===== config.mk =====
export PLATFORM = ihp-sg13g2
export DESIGN_NAME = note_scheduler
export DESIGN_NICKNAME = d
export VERILOG_FILES = /design/src/rtl/note_scheduler_pkg.sv /design/src/rtl/note_scheduler_counter.sv /design/src/rtl/note_scheduler.sv
export SDC_FILE = /design/constraint.sdc
export NUM_CORES = 1
export LEC_CHECK = 0
export ABC_CLOCK_PERIOD_IN_PS = 1450
export BUFFER_PORTS_ARGS = -buffer_cell sg13g2_buf_2
export CORE_ASPECT_RATIO = 1.5
export CORE_MARGIN = 20
export CORE_UTILIZATION = 36
export CTS_CLUSTER_DIAMETER = 150
export DETAILED_ROUTE_END_ITERATION = 8
export HOLD_SLACK_MARGIN = 0.15
export SLEW_MARGIN = 30
export SYNTH_ARGS = -nofsm -noshare
export SYNTH_HDL_FRONTEND = slang
export SYNTH_SLANG_ARGS = --single-unit

===== constraint.sdc =====
create_clock -name clk -period 1.45 [get_ports clk]
set_input_delay 0.145 -clock clk [delete_from_list [all_inputs] [get_ports clk]]
set_output_delay 0.145 -clock clk [all_outputs]
set_load 0.05 [all_outputs]

===== src/rtl/note_scheduler_pkg.sv =====
// note_sched_pkg: shared types and constants for the note scheduler.
// Rev 1.0
`default_nettype none

package note_sched_pkg;

  localparam int ADDR_W_DEFAULT  = 10;
  localparam int DUR_W_DEFAULT   = 6;
  localparam int PITCH_W_DEFAULT = 24;

  // A song entry whose duration field equals this value terminates the song.
  localparam int END_MARKER = 0;

  // Song entries are packed {duration, pitch}, with pitch in the low bits.
  localparam int PITCH_LSB = 0;

  function automatic int dur_lsb(input int pitch_w);
    return PITCH_LSB + pitch_w;
  endfunction

  typedef enum logic [2:0] {
    IDLE  = 3'd0,
    FETCH = 3'd1,
    LOAD  = 3'd2,
    PLAY  = 3'd3,
    GAP   = 3'd4,
    END   = 3'd5
  } state_t;

endpackage

`default_nettype wire


===== src/rtl/note_scheduler_counter.sv =====
// beat_down_counter: loadable beat down-counter with a count==1 flag.
// Rev 1.0
`default_nettype none

module beat_down_counter #(
  parameter int W = 6
) (
  input  logic         clk,
  input  logic         reset,
  input  logic         i_clr,
  input  logic         i_load,
  input  logic         i_dec,
  input  logic [W-1:0] i_load_val,
  output logic         o_one
);

  logic [W-1:0] r_cnt;

  always_ff @(posedge clk or negedge reset) begin
    if (!reset) begin
      r_cnt <= '0;
    end else if (i_clr) begin
      r_cnt <= '0;
    end else if (i_load) begin
      r_cnt <= i_load_val;
    end else if (i_dec && (r_cnt != '0)) begin
      r_cnt <= r_cnt - W'(1);
    end
  end

  assign o_one = (r_cnt == W'(1));

endmodule

`default_nettype wire


===== src/rtl/note_scheduler.sv =====
// note_scheduler: walks a song ROM and sequences notes to tone/dynamics blocks.
// Macro NOTE_SCHED_GAP_EN inserts a one-beat silent GAP between notes. Rev 1.0
`default_nettype none

module note_scheduler
  import note_sched_pkg::*;
#(
  parameter int ADDR_W  = ADDR_W_DEFAULT,
  parameter int DUR_W   = DUR_W_DEFAULT,
  parameter int PITCH_W = PITCH_W_DEFAULT
) (
  input  logic                     clk,
  input  logic                     reset,
  input  logic                     play,
  input  logic                     rewind,
  input  logic                     beat,
  output logic [ADDR_W-1:0]        rom_addr,
  input  logic [DUR_W+PITCH_W-1:0] rom_data,
  output logic [PITCH_W-1:0]       note_pitch,
  output logic [DUR_W-1:0]         note_duration,
  output logic                     note_start,
  output logic                     done_with_note,
  output logic                     tone_en,
  output logic                     song_done
);

  localparam int DUR_LSB = dur_lsb(PITCH_W);

  state_t              r_state;
  logic [ADDR_W-1:0]   r_addr;
  logic [PITCH_W-1:0]  r_pitch;
  logic [DUR_W-1:0]    r_dur;
  logic                r_start;
  logic                r_done;
  logic                r_tone;
  logic                r_song_done;

  state_t              w_state_nxt;
  logic [ADDR_W-1:0]   w_addr_nxt;
  logic [PITCH_W-1:0]  w_pitch_nxt;
  logic [DUR_W-1:0]    w_dur_nxt;
  logic                w_start_nxt;
  logic                w_done_nxt;
  logic                w_tone_nxt;
  logic                w_song_done_nxt;
  logic                w_cnt_load;
  logic                w_cnt_dec;
  logic                w_cnt_one;
  logic                w_beat_counted;
  logic [DUR_W-1:0]    w_rom_dur;
  logic [PITCH_W-1:0]  w_rom_pitch;

  assign w_rom_dur   = rom_data[DUR_LSB +: DUR_W];
  assign w_rom_pitch = rom_data[PITCH_LSB +: PITCH_W];

  // The first PLAY cycle (note_start high) never consumes a beat.
  assign w_beat_counted = (r_state == PLAY) && play && beat && !r_start;

  beat_down_counter #(
    .W (DUR_W)
  ) u_beat_cnt (
    .clk        (clk),
    .reset      (reset),
    .i_clr      (rewind),
    .i_load     (w_cnt_load),
    .i_dec      (w_cnt_dec),
    .i_load_val (w_rom_dur),
    .o_one      (w_cnt_one)
  );

  always_ff @(posedge clk or negedge reset) begin
    if (!reset) begin
      r_state     <= IDLE;
      r_addr      <= '0;
      r_pitch     <= '0;
      r_dur       <= '0;
      r_start     <= 1'b0;
      r_done      <= 1'b0;
      r_tone      <= 1'b0;
      r_song_done <= 1'b0;
    end else begin
      r_state     <= w_state_nxt;
      r_addr      <= w_addr_nxt;
      r_pitch     <= w_pitch_nxt;
      r_dur       <= w_dur_nxt;
      r_start     <= w_start_nxt;
      r_done      <= w_done_nxt;
      r_tone      <= w_tone_nxt;
      r_song_done <= w_song_done_nxt;
    end
  end

  always_comb begin
    w_state_nxt     = r_state;
    w_addr_nxt      = r_addr;
    w_pitch_nxt     = r_pitch;
    w_dur_nxt       = r_dur;
    w_start_nxt     = 1'b0;
    w_done_nxt      = 1'b0;
    w_tone_nxt      = r_tone;
    w_song_done_nxt = r_song_done;
    w_cnt_load      = 1'b0;
    w_cnt_dec       = 1'b0;

    if (rewind) begin
      w_state_nxt     = IDLE;
      w_addr_nxt      = '0;
      w_pitch_nxt     = '0;
      w_dur_nxt       = '0;
      w_tone_nxt      = 1'b0;
      w_song_done_nxt = 1'b0;
    end else begin
      case (r_state)
        IDLE: begin
          w_tone_nxt = 1'b0;
          if (play) begin
            w_state_nxt = FETCH;
          end
        end
        FETCH: begin
          w_state_nxt = LOAD;
        end
        LOAD: begin
          if (w_rom_dur == DUR_W'(END_MARKER)) begin
            w_state_nxt     = END;
            w_song_done_nxt = 1'b1;
            w_tone_nxt      = 1'b0;
          end else begin
            w_state_nxt = PLAY;
            w_pitch_nxt = w_rom_pitch;
            w_dur_nxt   = w_rom_dur;
            w_cnt_load  = 1'b1;
            w_start_nxt = 1'b1;
            w_tone_nxt  = 1'b1;
          end
        end
        PLAY: begin
          w_tone_nxt = play;
          if (w_beat_counted) begin
            w_cnt_dec = 1'b1;
            if (w_cnt_one) begin
              w_done_nxt = 1'b1;
              w_addr_nxt = r_addr + ADDR_W'(1);
`ifdef NOTE_SCHED_GAP_EN
              w_state_nxt = GAP;
              w_tone_nxt  = 1'b0;
`else
              w_state_nxt = FETCH;
              w_tone_nxt  = 1'b1;
`endif
            end
          end
        end
`ifdef NOTE_SCHED_GAP_EN
        GAP: begin
          w_tone_nxt = 1'b0;
          if (play && beat) begin
            w_state_nxt = FETCH;
          end
        end
`endif
        END: begin
          w_tone_nxt      = 1'b0;
          w_song_done_nxt = 1'b1;
        end
        default: begin
          w_state_nxt = IDLE;
          w_tone_nxt  = 1'b0;
        end
      endcase
    end
  end

  assign rom_addr       = r_addr;
  assign note_pitch     = r_pitch;
  assign note_duration  = r_dur;
  assign note_start     = r_start;
  assign done_with_note = r_done;
  assign tone_en        = r_tone;
  assign song_done      = r_song_done;

endmodule

`default_nettype wire


# Word-level counts from Yosys, hierarchy flattened
# Index checks and enable logic that the tools add are counted.
[word_totals] wordCells=77 register_bits=53 output_inout_bits=44 inputBits=35
[op_classes] mux=36 n_eq_ne=12 n_addsub=2 n_reduce_logical=18
[op_table] op="$mux 24" count=3
[op_table] op="$mux 10" count=4
[op_table] op="$mux 6" count=6
[op_table] op="$mux 1" count=15
[op_table] op="$mux 3" count=5
[op_table] op="$pmux 3 s5" count=1
[op_table] op="$add 10x1->10 const B" count=1
[op_table] op="$ne 3x3->1 const B" count=3
[op_table] op="$reduce_bool 2->1" count=4
[op_table] op="$eq 3x2->1 const B" count=2
[op_table] op="$eq 6x1->1 const B" count=1
[op_table] op="$logic_not 6->1" count=1
[op_table] op="$ne 2x2->1 const B" count=3
[op_table] op="$reduce_bool 3->1" count=2
[op_table] op="$reduce_bool 6->1" count=1
[op_table] op="$sub 6x1->6 const B" count=1
[op_table] op="$logic_and 1x1->1" count=4
[op_table] op="$reduce_and 2->1" count=2
[op_table] op="$reduce_and 4->1" count=1
[op_table] op="$eq 3x1->1 const B" count=1
[op_table] op="$eq 3x3->1 const B" count=1
[op_table] op="$logic_not 3->1" count=1
[op_table] op="$ne 3x2->1 const B" count=1
[op_table] op="$pmux 1 s3" count=1
[op_table] op="other kinds (3)" count=3

# Logic depth before layout (Yosys ltp)
# Gate-level depths: netlist of the first run.
[depth] depth_word=11 depth_mapped=7 mapped_depth_nobuf=5

# Modules after synthesis
# Synthesis of the first run repeated with hierarchy kept, for this count alone.
[hier_totals] hier_cells=286 hier_area_um2=4829.9
[by_module_without_submodules] mod="note_scheduler" area_each_um2=4053.4 seq_area_each_um2=2302.5 instances=1 cells_per_inst=231
[by_module_without_submodules] mod="beat_down_counter" area_each_um2=776.5 seq_area_each_um2=293.9 instances=1 cells_per_inst=55

# Worst setup path after synthesis of the first run
# Ideal clock, no wire load.
[synth_path] path_kind="register to register" start="register r_start (netlist: note_start)" end="register r_addr[5] (netlist: rom_addr[5])" arrival_ns=1.030 setup_ns=0.124 path_slack_ns=0.296 required_ns=1.326 path_buffers=1 path_stages_with_launch=7 period_less_slack_ns=1.154 cell_sequence="dfrbpq_1 > nand2b_1 > or4_1 > buf_4 > nor4_1 > xnor2_1 > nor2_1"
[synth_between] elab_chain_len=4
[synth_lines] element="from (decl)" line="note_scheduler.sv:33" text="logic r_start;"
[synth_lines] element="from (signal assigned)" line="note_scheduler.sv:86" text="r_start <= w_start_nxt;"
[synth_lines] element="$logic_not 1->1" line="note_scheduler.sv:57" text="assign w_beat_counted = (r_state == PLAY) && play && beat && !r_start;"
[synth_lines] element="$logic_and 1x1->1" line="note_scheduler.sv:57"
[synth_lines] element="$reduce_bool 2->1 (no source line)"
[synth_lines] element="$reduce_and 3->1 (no source line)"
[synth_lines] element="to (signal assigned)" line="note_scheduler.sv:83" text="r_addr <= w_addr_nxt;"
[synth_lines] element="to (decl)" line="note_scheduler.sv:30" text="logic [ADDR_W-1:0] r_addr;"
# No other way between the ends.
# A chain may end at the register's enable or synchronous reset.

# Worst setup path after layout of the first run
[layout_path] start="input port rom_data[24]" end="register u_beat_cnt.r_cnt[1]"
[layout_between] elab_chain_len=6 elab_cells_between_ends=7 classes_between="mux: 5; reduce/logical: 2"
[layout_lines] element="from (decl)" line="note_scheduler.sv:18" text="input logic [DUR_W+PITCH_W-1:0] rom_data,"
[layout_lines] element="$logic_not 6->1 (*)" line="note_scheduler.sv:124" text="if (w_rom_dur == DUR_W'(END_MARKER)) begin"
[layout_lines] element="$mux 1 (*)" line="note_scheduler.sv:124"
[layout_lines] element="$mux 1 (*)" line="note_scheduler.sv:113" text="case (r_state)"
[layout_lines] element="$mux 1 (*)" line="note_scheduler.sv:105" text="if (rewind) begin"
[layout_lines] element="$mux 6" line="note_scheduler_counter.sv:24" text="end else if (i_load) begin"
[layout_lines] element="$mux 6" line="note_scheduler_counter.sv:22" text="end else if (i_clr) begin"
[layout_lines] element="to (signal assigned)" line="note_scheduler_counter.sv:25" text="r_cnt <= i_load_val;"
[layout_lines] element="to (signal assigned)" line="note_scheduler_counter.sv:27" text="r_cnt <= r_cnt - W'(1);"
[layout_lines] element="to (decl)" line="note_scheduler_counter.sv:17" text="logic [W-1:0] r_cnt;"
# Mark *: on every way between the ends. The rest lies on a longest branch, timed or not.

==> results.json, run 1 <==
{
  "fp.dieH_um": 174,
  "cts.clk_slew.worst_paths_ns": 0.05,
  "skew_ns": 0.00596,
  "drt_drc_violations_left": 0,
  "num_rows": 34,
  "area_growth_pct": 35.2,
  "drv_fanout": 0,
  "final-setup-viol-count": 0,
  "path_depth": 9,
  "synthFlopType": "dfrbpq_1",
  "clkPwrFrac_pct": 17.0,
  "fmax_ghz": 0.717,
  "path_cells": "dlygate4sd3_1 -> buf_2 -> nor4_2 -> nand3b_1 -> buf_1 -> a221oi_1 -> buf_1 -> a21o_1 -> a221oi_1",
  "pwr-share-comb_pct": 16.0,
  "p_sw_w": 0.000666,
  "power_w": 0.00320,
  "fin_nets": 415,
  "dr.pass1.iters": 4,
  "avgSynthCellArea_sq_um": 18.1,
  "run_status": "completed",
  "clock-sinks": 53,
  "die_w_um": 129,
  "p_int_w": 0.00254,
  "post-synth-top-count-cell": "dfrbpq_1",
  "r2r.worst_path.cells": 5,
  "r2r_end": "rom_addr[8]$_DFFE_PN0P_",
  "crit_path_end": "u_beat_cnt.r_cnt[1]$_DFFE_PN0P_",
  "hp-class": "in -> reg",
  "path_max_fanout": 5,
  "diodes": 0,
  "numCtsBuffers": 9,
  "fin_ws_ns": 0.0548,
  "fin_crit_ns": 1.40,
  "gp_congestion": 0.544,
  "worstSetupStartpoint": "rom_data[24]",
  "cap_violations": 0,
  "wl_per_cell_um": 25.5,
  "start_util_pct": 37.6,
  "first_iter_violations": 111,
  "ys_types": 29,
  "path_delay_family": "buffers and inverters",
  "place_ws_ns": 0.125,
  "synthTopCellsByArea": "dfrbpq_1 61%, a22oi_1 8.1%, inv_1 5.3%, a21oi_1 2.8%, nor2_1 2.4%",
  "syn_nets": 272,
  "grt_antenna_before_repair": 0,
  "core_sq_um": 11400,
  "switching_share_pct": 20.8,
  "gr-total-overflow": 0,
  "period_share_pct": 96.2,
  "endpoint_kind": "register",
  "clockRootBuffer": "buf_4",
  "synth.cell_area_sq_um": 4290,
  "critPathSlowestCell": "dlygate4sd3_1",
  "leakagePower_nw": 384,
  "max_slew_margin_pct": 87.9,
  "wirelength_um": 9720,
  "worst_path_largest_cell_delay_ns": 0.36,
  "holdWs_ns": 0.176,
  "clock_latency_ns": 0.23,
  "clockBufferDepth": 2,
  "irDropWorstVdd_v": 0.00424,
  "grt_use_total_pct": 6.11,
  "synth.yosys.seq_area_share_pct": 60.6,
  "drv_slew": 0,
  "synth_commonest_cells": "53 x dfrbpq_1, 42 x inv_1, 32 x a22oi_1",
  "pin_count": 79,
  "reg2reg_slack_ns": 0.15,
  "power_density_nw_per_um2": 553,
  "fill_cells": 665,
  "n_tap_cell": 0,
  "seqPwrFrac_pct": 67.0,
  "vias": 2140,
  "fp.dieArea_sq_um": 22400,
  "synth.ff_latch_count": 53,
  "critPathLaunchType": "primary input",
  "drive_above_1_share_pct": 25.5,
  "hold_viol": 0,
  "ant_nets": 0,
  "grt_pass1_wl_um": 14900,
  "cts_tree": "done",
  "path_buf_inv": 4,
  "rr_startpoint": "u_beat_cnt.r_cnt[2]$_DFFE_PN0P_",
  "netlist_instances": 237,
  "grt_max_degree": 9,
  "yosysWarnings": 1,
  "numPortBuffers": 78,
  "synth_top_cell_by_area": "dfrbpq_1",
  "h-tree-depth": 3,
  "required_ns": 1.56,
  "critPathKind": "in -> reg",
  "grt_pass1_vias": 2186,
  "critPathArrivalTime_ns": 1.50,
  "fin_setup_tns_ns": 0,
  "synth_top_area_share_pct": 60.6,
  "viasPerCell": 5.62,
  "dp_hpwl_um": 7340,
  "worst_pin_slew_ns": 0.304
}
[cell usage in the layout (no fill, tap or decap), drive strengths merged]
master       count
buf            121
dfrbpq          53
inv             45
a22oi           32
dlygate4sd3     31
nor2            14
a21oi           13
nor3            10
o21ai            8
nand3            7
xnor2            7
nand2            6
and2             5
nor2b            5
nor4             5
nand2b           4
nand4            3
and3             2
and4             2
a21o             2
a221oi           2
nand3b           1
or4              1
or3              1
xor2             1
[layer usage]
layer	track usage (%)	routed length, um	up-vias
Metal2	16.5	5610	953
Metal5	0	0	-
Metal1	-	-	1144
Metal4	0.543	418	0
Metal3	8.25	3680	43
[worst register-to-register path, stage delays in order, from the launching register on]
cell      delay (ns)
dfrbpq_1        0.22
nor3_1          0.28
and2_1          0.21
nand4_1         0.21
or3_1           0.18
a21oi_1         0.07
[power by group through the flow]
| stage | registers [W] | clock network, W | logic (W) |
|---|---|---|---|
| 2_1_floorplan | 0.00227 | 0 | 0.000178 |
| 5_1_grt | 0.00215 | 0.000615 | 0.000555 |
| 6_report | 0.00215 | 0.000544 | 0.000512 |
| 3_3_place_gp | 0.00217 | 0 | 0.000453 |
| 4_1_cts | 0.00215 | 0.000568 | 0.000510 |
| 3_5_place_dp | 0.00218 | 0 | 0.000458 |
[kinds of logic (layout without fill, tap and decap cells)]
family | Yosys count | in the layout | share of synthesized area (%)
simple gates | 66 | 66 | 15.0
xor+xnor | 8 | 8 | 2.71
flops | 53 | 53 | 60.6
compound gates | 57 | 57 | 13.8
buf+inv | 53 | 197 | 7.88
[through the flow]
step                      util, %  area [sq um]  cells
after floorplan                 -          4290    237
after global placement       44.9          5130    336
after detailed placement     44.9          5130    336
after CTS                    50.6          5780    379
after global routing         50.8          5800    381
final                        50.8          5800    381
[how the worst min path moves through the flow]
stage / from / cells after the start / slack (ns) / endpoint
after global routing: play / 3 / 0.16 / tone_en$_DFFE_PN0P_
after floorplan: reset / 0 / 0.24 / done_with_note$_DFF_PN0_
final: play / 3 / 0.18 / tone_en$_DFFE_PN0P_
after detailed placement: note_pitch[20]$_DFFE_PN0P_ / 2 / 0.29 / note_pitch[20]$_DFFE_PN0P_
after global placement: note_pitch[7]$_DFFE_PN0P_ / 2 / 0.29 / note_pitch[7]$_DFFE_PN0P_
after CTS: play / 3 / 0.16 / tone_en$_DFFE_PN0P_
[timing repair]
| item | in CTS | in global routing |
|---|---|---|
| setup endpoints to repair | 0 | 24 |
| gates resized for setup | 0 | 1 |
| hold buffers | 31 | 0 |
| hold endpoints to repair | 36 | 0 |
| setup buffers | 0 | 2 |
[final cells by class]
type	instances	area (sq um)	share of cell area, %
timing repair buffer	143	1470	25.4
inverter	42	229	3.94
sequential	53	2600	44.8
multi-input combinational	131	1350	23.3
clock buffer	9	131	2.25
clock inverter	3	16.3	0.282
[registers in the layout (all words and copies together) (netlist names)]
register and cells:
tone_en 1, note_duration 6, note_pitch 24, u_beat_cnt.r_cnt 6, song_done 1, rom_addr 10
done_with_note 1, r_state 3, note_start 1
No activity file was read; power rests on OpenSTA's default activity.
==> run 2, diff against run 1 <==
CAP_MARGIN = 10   (was not set)
CTS_BUF_LIST = sg13g2_buf_16   (was not set)
==> results.json, run 2 (synthesized netlist as in run 1, its figures left out) <==
{
  "dr.pass1.iters": 4,
  "max_slew_margin_pct": 88.0,
  "irDropWorstVdd_v": 0.00826,
  "power_density_nw_per_um2": 708,
  "critPathArrivalTime_ns": 1.42,
  "period_share_pct": 94.5,
  "metal2_length_um": 5480,
  "wl_metal3_um": 3590,
  "switching_share_pct": 19.3,
  "skew_ns": 0.00310,
  "cap_violations": 0,
  "grt_antenna_before_repair": 0,
  "place_inst": 336,
  "critPathKind": "in -> reg",
  "drive_above_1_share_pct": 28.1,
  "gr-total-overflow": 0,
  "final_cells": 349,
  "worst_pin_slew_ns": 0.300,
  "holdWs_ns": 0.173,
  "final_cell_mix": "84 x buf_2, 53 x dfrbpq_1, 45 x inv_1, 32 x a22oi_1, 26 x buf_1",
  "grt_pass1_wl_um": 14200,
  "place_ws_ns": 0.125,
  "clock-sinks": 53,
  "n_tap_cell": 0,
  "fmax_ghz": 0.729,
  "drt_drc_violations_left": 0,
  "area_growth_pct": 30.0,
  "grt_use_total_pct": 5.85,
  "first_iter_violations": 91,
  "drv_fanout": 0,
  "fill_cells": 681,
  "drv_slew": 0,
  "required_ns": 1.50,
  "fp.dieArea_sq_um": 22400,
  "viasPerCell": 5.75,
  "p_int_w": 0.00318,
  "die_w_um": 129,
  "wl_per_cell_um": 26.5,
  "leakagePower_nw": 397,
  "hp-class": "in -> reg",
  "grt_max_degree": 9,
  "pwr-share-comb_pct": 11.6,
  "final_common_cell": "buf_2",
  "grt_pass1_vias": 2088,
  "clockRootBuffer": "buf_16",
  "endpoint_kind": "register",
  "num_rows": 34,
  "cts_setup_buffers": 0,
  "path_max_fanout": 8,
  "start_util_pct": 37.6,
  "metal4_length_um": 183,
  "largest_reg_flops": 24,
  "diodes": 0,
  "gp_congestion": 0.544,
  "fin_ws_ns": 0.0791,
  "vias": 2007,
  "critPathLaunchType": "primary input",
  "dp_hpwl_um": 7340,
  "clockBufferDepth": 2,
  "hold_viol": 0,
  "pin_count": 79,
  "fin_crit_ns": 1.37,
  "place_area_sq_um": 5130,
  "wirelength_um": 9250,
  "clkPwrFrac_pct": 33.5,
  "rsz0062_at_grt": "false",
  "design_area_sq_um": 5570,
  "fp.dieH_um": 174,
  "clock_latency_ns": 0.16,
  "numCtsBuffers": 9,
  "cts.clk_slew.worst_paths_ns": 0.02,
  "p_sw_w": 0.000761,
  "cts_tree": "done",
  "numPortBuffers": 78,
  "fin_setup_tns_ns": 0,
  "core_sq_um": 11400,
  "h-tree-depth": 3,
  "seqPwrFrac_pct": 54.8,
  "ant_nets": 0,
  "final-setup-viol-count": 0,
  "run_status": "completed",
  "fin_nets": 383
}
[run 2: through the flow]
step	utilization, %	power [W]
after floorplan	-	0.00245
after global placement	44.9	0.00263
after detailed placement	44.9	0.00263
after CTS	48.8	0.00397
after global routing	48.8	0.00407
final	48.8	0.00394
[run 2: per-layer routing]
layer,vias up,track usage [%],share of wire [%]
Metal1,1083,-,-
Metal2,899,15.8,59
Metal3,25,8.10,39
Metal4,0,0.261,2.0
Metal5,-,0,0
[run 2: area by class of cell]
class                      count  area [sq um]  share of cell area, %
timing repair buffer         111           967                   17.4
sequential                    53          2600                   46.6
clock inverter                 3          16.3                  0.293
multi-input combinational    131          1350                   24.3
inverter                      42           229                   4.10
clock buffer                   9           408                   7.33
[run 2: power by group through the flow]
stage / Sequential, W / Combinational, W / Clock [W]
3_5_place_dp: 0.00218 / 0.000458 / 0
5_1_grt: 0.00217 / 0.000501 / 0.00140
2_1_floorplan: 0.00227 / 0.000178 / 0
4_1_cts: 0.00216 / 0.000460 / 0.00135
3_3_place_gp: 0.00217 / 0.000453 / 0
6_report: 0.00216 / 0.000459 / 0.00132
[run 2: repair_timing]
item                       in CTS  in global routing
hold buffers                    1                  0
resized for setup               0                  2
setup endpoints to repair       0                 11
hold endpoints to repair        1                  0
[run 2: path summary, 6_finish.rpt]
| path | startpoint | endpoint | slack (ns) | depth (start not counted) |
|---|---|---|---|---|
| max | rom_data[28] | note_duration[0]$_DFFE_PN0P_ | 0.08 | 8 |
| min | rom_data[16] | note_pitch[16]$_DFFE_PN0P_ | 0.17 | 3 |
| max reg2reg | r_state[0]$_DFFE_PN0P_ | rom_addr[3]$_DFFE_PN0P_ | 0.13 | 6 |
| min reg2reg | note_pitch[7]$_DFFE_PN0P_ | note_pitch[7]$_DFFE_PN0P_ | 0.30 | 2 |
| max in group asynchronous | reset | rom_addr[0]$_DFFE_PN0P_ | 0.79 | 3 |
| min in group asynchronous | reset | note_pitch[22]$_DFFE_PN0P_ | 0.18 | 1 |
[run 2: worst max-delay path, cell delays in order]
cell           delay, ns
dlygate4sd3_1       0.36
buf_2               0.09
nand3b_1            0.22
a21oi_1             0.13
buf_2               0.15
buf_1               0.18
a22oi_1             0.10
inv_1               0.04
==> run 3, diff against run 2 <==
CELL_PAD_IN_SITES_DETAIL_PLACEMENT = 0   (was not set)
CELL_PAD_IN_SITES_GLOBAL_PLACEMENT = 1   (was not set)
CTS_CLUSTER_DIAMETER = 50   (was 150)
PLACE_DENSITY_LB_ADDON = 0.1   (was not set)
==> results.json, run 3 (synthesized netlist as in run 1, its figures left out) <==
{
  "place_ws_ns": 0.0881,
  "skew_ns": 0.00201,
  "clockRootBuffer": "buf_16",
  "path_max_fanout": 8,
  "cts.clk_slew.worst_paths_ns": 0.02,
  "area_growth_pct": 29.7,
  "grt_antenna_before_repair": 0,
  "rsz0062_at_grt": "false",
  "die_w_um": 129,
  "numCtsBuffers": 9,
  "wl_per_cell_um": 26.3,
  "grt_pass1_vias": 2146,
  "largest_reg_flops": 24,
  "viasPerCell": 5.59,
  "h-tree-depth": 3,
  "endpoint_kind": "register",
  "num_rows": 34,
  "final_common_cell": "buf_2",
  "power_density_nw_per_um2": 710,
  "cts_setup_buffers": 0,
  "gp_congestion": 0.526,
  "cts_tree": "done",
  "period_share_pct": 93.3,
  "ant_nets": 0,
  "fin_ws_ns": 0.0970,
  "fp.dieH_um": 174,
  "final_cell_mix": "84 x buf_2, 53 x dfrbpq_1, 45 x inv_1, 32 x a22oi_1, 23 x buf_1",
  "critPathKind": "in -> reg",
  "pin_count": 79,
  "leakagePower_nw": 394,
  "drv_fanout": 0,
  "numPortBuffers": 78,
  "hold_viol": 0,
  "n_tap_cell": 0,
  "gr-total-overflow": 0,
  "fin_nets": 380,
  "clock_latency_ns": 0.16,
  "critPathLaunchType": "primary input",
  "required_ns": 1.48,
  "drv_slew": 0,
  "diodes": 0,
  "critPathArrivalTime_ns": 1.38,
  "clock-sinks": 53,
  "cap_violations": 0,
  "grt_use_total_pct": 5.69,
  "wirelength_um": 9090,
  "drive_above_1_share_pct": 28.3,
  "grt_pass1_wl_um": 14000,
  "core_sq_um": 11400,
  "grt_max_degree": 9,
  "max_slew_margin_pct": 86.9,
  "fin_setup_tns_ns": 0,
  "run_status": "completed",
  "vias": 1933,
  "fmax_ghz": 0.739,
  "first_iter_violations": 74,
  "irDropWorstVdd_v": 0.00562,
  "drt_drc_violations_left": 0,
  "dp_hpwl_um": 7350,
  "holdWs_ns": 0.174,
  "start_util_pct": 37.6,
  "dr.pass1.iters": 4,
  "fp.dieArea_sq_um": 22400,
  "hp-class": "in -> reg",
  "final-setup-viol-count": 0,
  "worst_pin_slew_ns": 0.328,
  "fin_crit_ns": 1.35,
  "clockBufferDepth": 2
}
run 3: cell types whose count changed in the layout (fill, tap and decap cells not counted), sizes merged:
cell,change
buf,-3
run 3: final timing paths:
kind                                                   end  slack (ns)  depth (start not counted)                        from
hold / removal                   note_pitch[1]$_DFFE_PN0P_        0.17                          3                 rom_data[1]
hold reg to reg                 note_pitch[12]$_DFFE_PN0P_        0.30                          2  note_pitch[12]$_DFFE_PN0P_
max in group asynchronous          rom_addr[0]$_DFFE_PN0P_        0.80                          3                       reset
min in group asynchronous       note_pitch[13]$_DFFE_PN0P_        0.21                          1                       reset
setup reg to reg                note_pitch[13]$_DFFE_PN0P_        0.20                          7      r_state[2]$_DFFE_PN0P_
setup / recovery           u_beat_cnt.r_cnt[0]$_DFFE_PN0P_         0.1                          8                      rewind
run 3: final cells by class:
class                           count  area [sq um]
Timing Repair Buffer              108           945
Sequential cell                    53          2600
Clock inverter                      3          16.3
Multi-Input combinational cell    131          1360
Fill cell                         686          5860
Inverter                           42           229
Clock buffer                        9           408
run 3: repair_timing:
action                                 CTS  global route
setup endpoints to repair                0             1
endpoints found under the hold margin    2             0
resized for setup                        0             1
hold buffers                             1             0
run 3: worst max-delay path, stage by stage:
cell	delay (ns)
dlygate4sd3_1	0.36
buf_2	0.11
buf_1	0.15
a21oi_1	0.12
buf_1	0.18
buf_2	0.16
a22oi_1	0.07
a21oi_1	0.08
run 3: metal layers:
layer | track usage (%) | up-vias | wire (um)
Metal1 | - | 1080 | -
Metal2 | 14.5 | 831 | 5160
Metal3 | 8.77 | 22 | 3790
Metal4 | 0 | 0 | 144
Metal5 | 0 | - | 0
run 3: per-stage QoR:
stage	cells	total power, W	area (sq um)	util (%)
3_5_place_dp	333	0.00264	5110	44.7
3_3_place_gp	333	0.00264	5110	44.7
6_report	346	0.00394	5560	48.7
4_1_cts	346	0.00398	5550	48.6
5_1_grt	346	0.00408	5560	48.7
2_1_floorplan	237	0.00245	4290	-
run 3: report_power, final:
part           internal [W]  switching [W]  total [W]
registers           0.00212      0.0000429    0.00216
clock network      0.000908       0.000418    0.00133
logic              0.000155       0.000303   0.000459
total               0.00318       0.000764    0.00394
